### src/rtl/cpu_pkg.sv
// Shared constants and types for the Zicsr access unit: funct3 codes,
// FSM state encodings and the read-only CSR address prefix.
package cpu_pkg;

  localparam logic [2:0] F3_RW  = 3'b001;
  localparam logic [2:0] F3_RS  = 3'b010;
  localparam logic [2:0] F3_RC  = 3'b011;
  localparam logic [2:0] F3_RWI = 3'b101;
  localparam logic [2:0] F3_RSI = 3'b110;
  localparam logic [2:0] F3_RCI = 3'b111;

  localparam logic [1:0] IDLE  = 2'd0;
  localparam logic [1:0] READ  = 2'd1;
  localparam logic [1:0] WRITE = 2'd2;
  localparam logic [1:0] DONE  = 2'd3;

  localparam logic [1:0] RO_PREFIX = 2'b11;

  typedef struct packed {
    logic [2:0] funct3;
    logic [4:0] idx;
  } csr_req_t;

endpackage

### src/rtl/cpu_csr_alu.sv
// Combinational Zicsr value computation: new CSR value, whether a write is
// requested, and whether funct3 is an illegal encoding.
module cpu_csr_alu
  import cpu_pkg::*;
#(
  parameter int XLEN = 32
) (
  input  logic [2:0]      funct3,
  input  logic [XLEN-1:0] old,
  input  logic [XLEN-1:0] operand,
  input  logic [4:0]      rs1_idx,
  output logic [XLEN-1:0] new_val,
  output logic            write_en,
  output logic            illegal_op
);

  // Set/clear forms with rs1 field zero are pure reads and must not write.
  always_comb begin
    new_val    = operand;
    write_en   = 1'b1;
    illegal_op = 1'b0;
    case (funct3)
      F3_RW, F3_RWI: ;
      F3_RS, F3_RSI: begin
        new_val  = old | operand;
        write_en = (rs1_idx != 5'd0);
      end
      F3_RC, F3_RCI: begin
        new_val  = old & ~operand;
        write_en = (rs1_idx != 5'd0);
      end
      default: illegal_op = 1'b1;
    endcase
  end

endmodule

### src/rtl/cpu_csr_unit.sv
// Zicsr executor: latches a request, reads the CSR, writes back the new
// value one cycle later and returns the old value with a done pulse.
module cpu_csr_unit
  import cpu_pkg::*;
#(
  parameter int XLEN   = 32,
  parameter int ADDR_W = 12
) (
  input  logic              clk,
  input  logic              rst,
  input  logic              start,
  input  logic [2:0]        funct3,
  input  logic [ADDR_W-1:0] csr_addr_in,
  input  logic [XLEN-1:0]   rs1_data,
  input  logic [4:0]        rs1_idx,
  output logic              busy,
  output logic              done,
  output logic              illegal,
  output logic [XLEN-1:0]   rd_data,
  output logic [ADDR_W-1:0] csr_addr,
  output logic [XLEN-1:0]   csr_wdata,
  output logic              csr_wr,
  input  logic [XLEN-1:0]   csr_rdata
);

  logic [1:0]      state;
  csr_req_t        req_q;
  logic [XLEN-1:0] op_q;
  logic [XLEN-1:0] old_q;
  logic            ill_q;

  logic [XLEN-1:0] alu_new;
  logic            alu_wen;
  logic            alu_ill;
  logic            ill_rd;

  cpu_csr_alu #(.XLEN(XLEN)) u_alu (
    .funct3     (req_q.funct3),
    .old        (csr_rdata),
    .operand    (op_q),
    .rs1_idx    (req_q.idx),
    .new_val    (alu_new),
    .write_en   (alu_wen),
    .illegal_op (alu_ill)
  );

  // Writing a read-only CSR is illegal; a pure read of one is allowed.
  assign ill_rd = alu_ill || (alu_wen && (csr_addr[ADDR_W-1 -: 2] == RO_PREFIX));

  always_ff @(posedge clk or negedge rst) begin
    if (!rst) begin
      state     <= IDLE;
      req_q     <= '0;
      op_q      <= '0;
      old_q     <= '0;
      ill_q     <= 1'b0;
      busy      <= 1'b0;
      done      <= 1'b0;
      illegal   <= 1'b0;
      rd_data   <= '0;
      csr_addr  <= '0;
      csr_wdata <= '0;
      csr_wr    <= 1'b0;
    end else begin
      case (state)
        IDLE: begin
          if (start) begin
            req_q.funct3 <= funct3;
            req_q.idx    <= rs1_idx;
            op_q         <= funct3[2] ? {{(XLEN-5){1'b0}}, rs1_idx} : rs1_data;
            csr_addr     <= csr_addr_in;
            busy         <= 1'b1;
            state        <= READ;
          end
        end
        READ: begin
          old_q     <= csr_rdata;
          csr_wdata <= alu_new;
          csr_wr    <= alu_wen && !ill_rd;
          ill_q     <= ill_rd;
          state     <= WRITE;
        end
        WRITE: begin
          csr_wr  <= 1'b0;
          done    <= 1'b1;
          illegal <= ill_q;
          rd_data <= ill_q ? '0 : old_q;
          state   <= DONE;
        end
        default: begin
          done    <= 1'b0;
          illegal <= 1'b0;
          busy    <= 1'b0;
          state   <= IDLE;
        end
      endcase
    end
  end

endmodule

### config.mk
export PLATFORM = asap7
export DESIGN_NAME = cpu_csr_unit
export DESIGN_NICKNAME = d
export VERILOG_FILES = /design/src/rtl/cpu_pkg.sv /design/src/rtl/cpu_csr_alu.sv /design/src/rtl/cpu_csr_unit.sv
export SDC_FILE = /design/constraint.sdc
export NUM_CORES = 1
export LEC_CHECK = 0
export BUFFER_PORTS_ARGS = -buffer_cell BUFx2_ASAP7_75t_R
export CAP_MARGIN = 30
export CORE_MARGIN = 1
export CORE_UTILIZATION = 30
export CORNER = BC
export CTS_CLUSTER_DIAMETER = 8
export DETAILED_ROUTE_END_ITERATION = 8
export PLACE_DENSITY_LB_ADDON = 0.05
export SLEW_MARGIN = 20
export SYNTH_ARGS = -nofsm -noshare
export SYNTH_HDL_FRONTEND = slang
export SYNTH_SLANG_ARGS = --single-unit
### constraint.sdc
# times in ps, capacitances in fF
create_clock -name clk -period 205 [get_ports clk]
set_input_delay 10.25 -clock clk [delete_from_list [all_inputs] [get_ports clk]]
set_output_delay 10.25 -clock clk [all_outputs]
set_load 5 [all_outputs]
==> impl_metrics.env <==
export IMPL_worst_path_stages=6
export IMPL_clock_root_buffer="BUFx4"
export IMPL_rr_worst_depth=6
export IMPL_wl_m4_um=151
export IMPL_grt_ovfl_total=0
export IMPL_gr_usage_all_layers_pct=7.88
export IMPL_vias_per_cell=5.89
export IMPL_final_util_pct=44.4
export IMPL_synthDistinctLibCells=32
export IMPL_dp_cells=1178
export IMPL_clockBufferDepth=2
export IMPL_final_min_clock_period_ps=195
export IMPL_finalNonFillerCells=1530
export IMPL_synthToLayoutAreaGrowth_pct=45.5
export IMPL_crit_path_top_delay_cell="DFFASRHQNx1"
export IMPL_hold_ws_ps=1.85
export IMPL_coreArea_sq_um=361
export IMPL_fp_row_count=70
export IMPL_synthArstFlopShare_pct=100
export IMPL_synth_top_area_share_pct=52.9
export IMPL_n_antenna_cell=0
export IMPL_slew_violations=0
export IMPL_drt_iter0_markers=116
export IMPL_hold_class="primary input to asynchronous set/reset pin"
export IMPL_grt_pass1_wl_um=4440
export IMPL_syn_inst=741
export IMPL_portBuffers=166
export IMPL_total_power_uw=6740
export IMPL_wl_m2_um=1180
export IMPL_drive_above_1_share_pct=44.6
export IMPL_synth_seq_cells=154
export IMPL_crit_path_cell_trace="BUFx6f -> NAND3x2 -> BUFx3 -> OR2x2 -> BUFx2 -> OA21x2"
export IMPL_cts_tree="done"
export IMPL_netlist_area_sq_um=110
export IMPL_setup_violations=0
export IMPL_htreeDepth=4
export IMPL_grt_max_degree=52
export IMPL_path_delay_family="buffers and inverters"
export IMPL_p_leak_uw=0.0760
export IMPL_yosysSeqAreaShare_pct=52.9
export IMPL_skew_ps=3.76
export IMPL_vdd_ir_drop_worst_mv=8.95
export IMPL_numClockSinks=154
export IMPL_crit_fanout=22
export IMPL_clk_latency_ps=63
export IMPL_hpwl_um=1940
export IMPL_powerDensity_nw_per_um2=42000
export IMPL_regArea_sq_um=58.4
export IMPL_critPathBufInv=3
export IMPL_ant_nets=0
export IMPL_slowest_delay_ps=55
export IMPL_wl_m3_um=1460
export IMPL_initial_core_util_pct=30.5
export IMPL_outcome="completed"
export IMPL_drt_wl_total_um=2880
export IMPL_max_cap_viol_count=0
export IMPL_via_count=9019
export IMPL_numCtsBuffers=17
export IMPL_yosysTopAreaCell="DFFASRHQNx1"
export IMPL_die_area_sq_um=448
export IMPL_synth_area_leaders="DFFASRHQNx1, AO21x1, OA31x2, INVx1, AND3x1"
export IMPL_die_height_um=21.2
export IMPL_r2r_start="state[0]$_DFFE_PN0P_"
export IMPL_relSlewSlack_pct=55.8
export IMPL_reg2reg_to="csr_addr[2]$_DFFE_PN0P_"
export IMPL_nFillCells=2038
export IMPL_synth_warnings=1
export IMPL_gp_congestion=0.523
export IMPL_max_freq_ghz=5.14
export IMPL_nets=1465
export IMPL_drt_first_pass_iters=3
export IMPL_io_pins=167
export IMPL_clk_pin_slew_ps=12
export IMPL_final_common_cell="BUFx2"
export IMPL_required_ps=254
export IMPL_worst_slew_pin_transition_ps=141
export IMPL_syn_avg_cell_area_sq_um=0.149
export IMPL_cts_resized_gates=0
export IMPL_grt_pass1_vias=8438
export IMPL_crit_arrival_ps=244
export IMPL_crit_type="register to register"
export IMPL_crit_path_start_kind="register"
export IMPL_rsz0062_at_grt="no"
export IMPL_multi_input_area_sq_um=40.2
export IMPL_avgRoutedWirePerCell_um=1.88
export IMPL_drc_errors=0
export IMPL_crit_path_end_kind="register"
export IMPL_mostFrequentLayoutCells="BUFx2, DFFASRHQNx1, TIEHIx1"
export IMPL_hold_viol_final=0
export IMPL_fp_dieW_um=21.2
export IMPL_synth_ff_type="DFFASRHQNx1"
export IMPL_min_period_over_period_pct=95.0
export IMPL_finalSetupTns_ps=0
export IMPL_reg2reg_slack_ps=10
## cell type report
| cell class | instances | area share [%] |
|---|---|---|
| flip-flops and latches | 154 | 36.4 |
| multi-input cells | 382 | 25.0 |
| repair buffers | 521 | 24.4 |
| tie cells | 154 | 4.20 |
| inverters | 148 | 4.06 |
| clock buffers | 27 | 3.21 |
| well taps | 140 | 2.54 |
| clock inverters | 4 | 0.182 |
## cell usage after synthesis, types with 3 or more instances
| cell | number |
|---|---|
| OA211x2 | 6 |
| AND2x2 | 13 |
| NAND2x1 | 6 |
| INVx1 | 146 |
| OAI21x1 | 29 |
| BUFx2 | 41 |
| AOI21x1 | 5 |
| BUFx3 | 5 |
| AND4x1 | 33 |
| OA31x2 | 32 |
| DFFASRHQNx1 | 154 |
| AO21x2 | 5 |
| NOR2x1 | 38 |
| AND3x1 | 64 |
| OR3x1 | 28 |
| AO21x1 | 110 |
| BUFx6f | 5 |
| BUFx12f | 3 |
## metal layers
layer	share of wire, %	up-vias	global-route usage, %
M4	5.2	110	2.72
M6	0	0	0
M3	50	319	16.3
M2	41	5043	17.3
M7	0	-	0
M1	-	3545	-
M5	3.3	2	2.11
## report_power, final
part           internal (uW)  leakage, uW  total, uW  switching (uW)
Combinational           1520       0.0535       3420            1910
Sequential              1890       0.0174       2180             289
Clock                    700      0.00501       1140             439
## flip-flops by register name, indices dropped and copies added (netlist names), 2 cells and up
name	flops
csr_wdata	32
old_q	32
op_q	32
rd_data	32
csr_addr	12
req_q	7
state	2
## tightest hold or removal path: cells and delay by family
family | cells | cell delay [ps]
buffers and inverters | 5 | 74
## cells by family after synthesis
family / after synthesis / synth area share, %
and+or+nand+nor: 189 / 15.9
AOI/OAI and AO/OA: 193 / 20.5
buffers and inverters: 204 / 10.6
other: 1 / 0.0397
DFF: 154 / 52.9
## metrics by stage
stage          area (sq um)  worst slack [ps]
2_1_floorplan           117              51.9
3_3_place_gp            132              8.16
3_5_place_dp            132              5.72
4_1_cts                 155              2.51
5_1_grt                 160              3.97
6_report                160              10.3
## timing repair
action,4_1_cts,5_1_grt
setup buffers,0,2
endpoints found under the hold margin,186,52
hold buffers,245,74
endpoints found under the setup margin,0,49
## worst max path at each step
stage,to,startpoint,slack (ps)
after global placement,csr_wdata[9]$_DFFE_PN0P_,state[1]$_DFFE_PN0P_,8
final,csr_addr[2]$_DFFE_PN0P_,state[0]$_DFFE_PN0P_,10
after CTS,csr_wdata[9]$_DFFE_PN0P_,state[1]$_DFFE_PN0P_,3
after global routing,csr_addr[2]$_DFFE_PN0P_,state[0]$_DFFE_PN0P_,4
after floorplan,op_q[19]$_DFFE_PN0P_,state[0]$_DFFE_PN0P_,52
after detailed placement,csr_wdata[10]$_DFFE_PN0P_,state[1]$_DFFE_PN0P_,6
No activity file was read; power rests on OpenSTA's default activity.
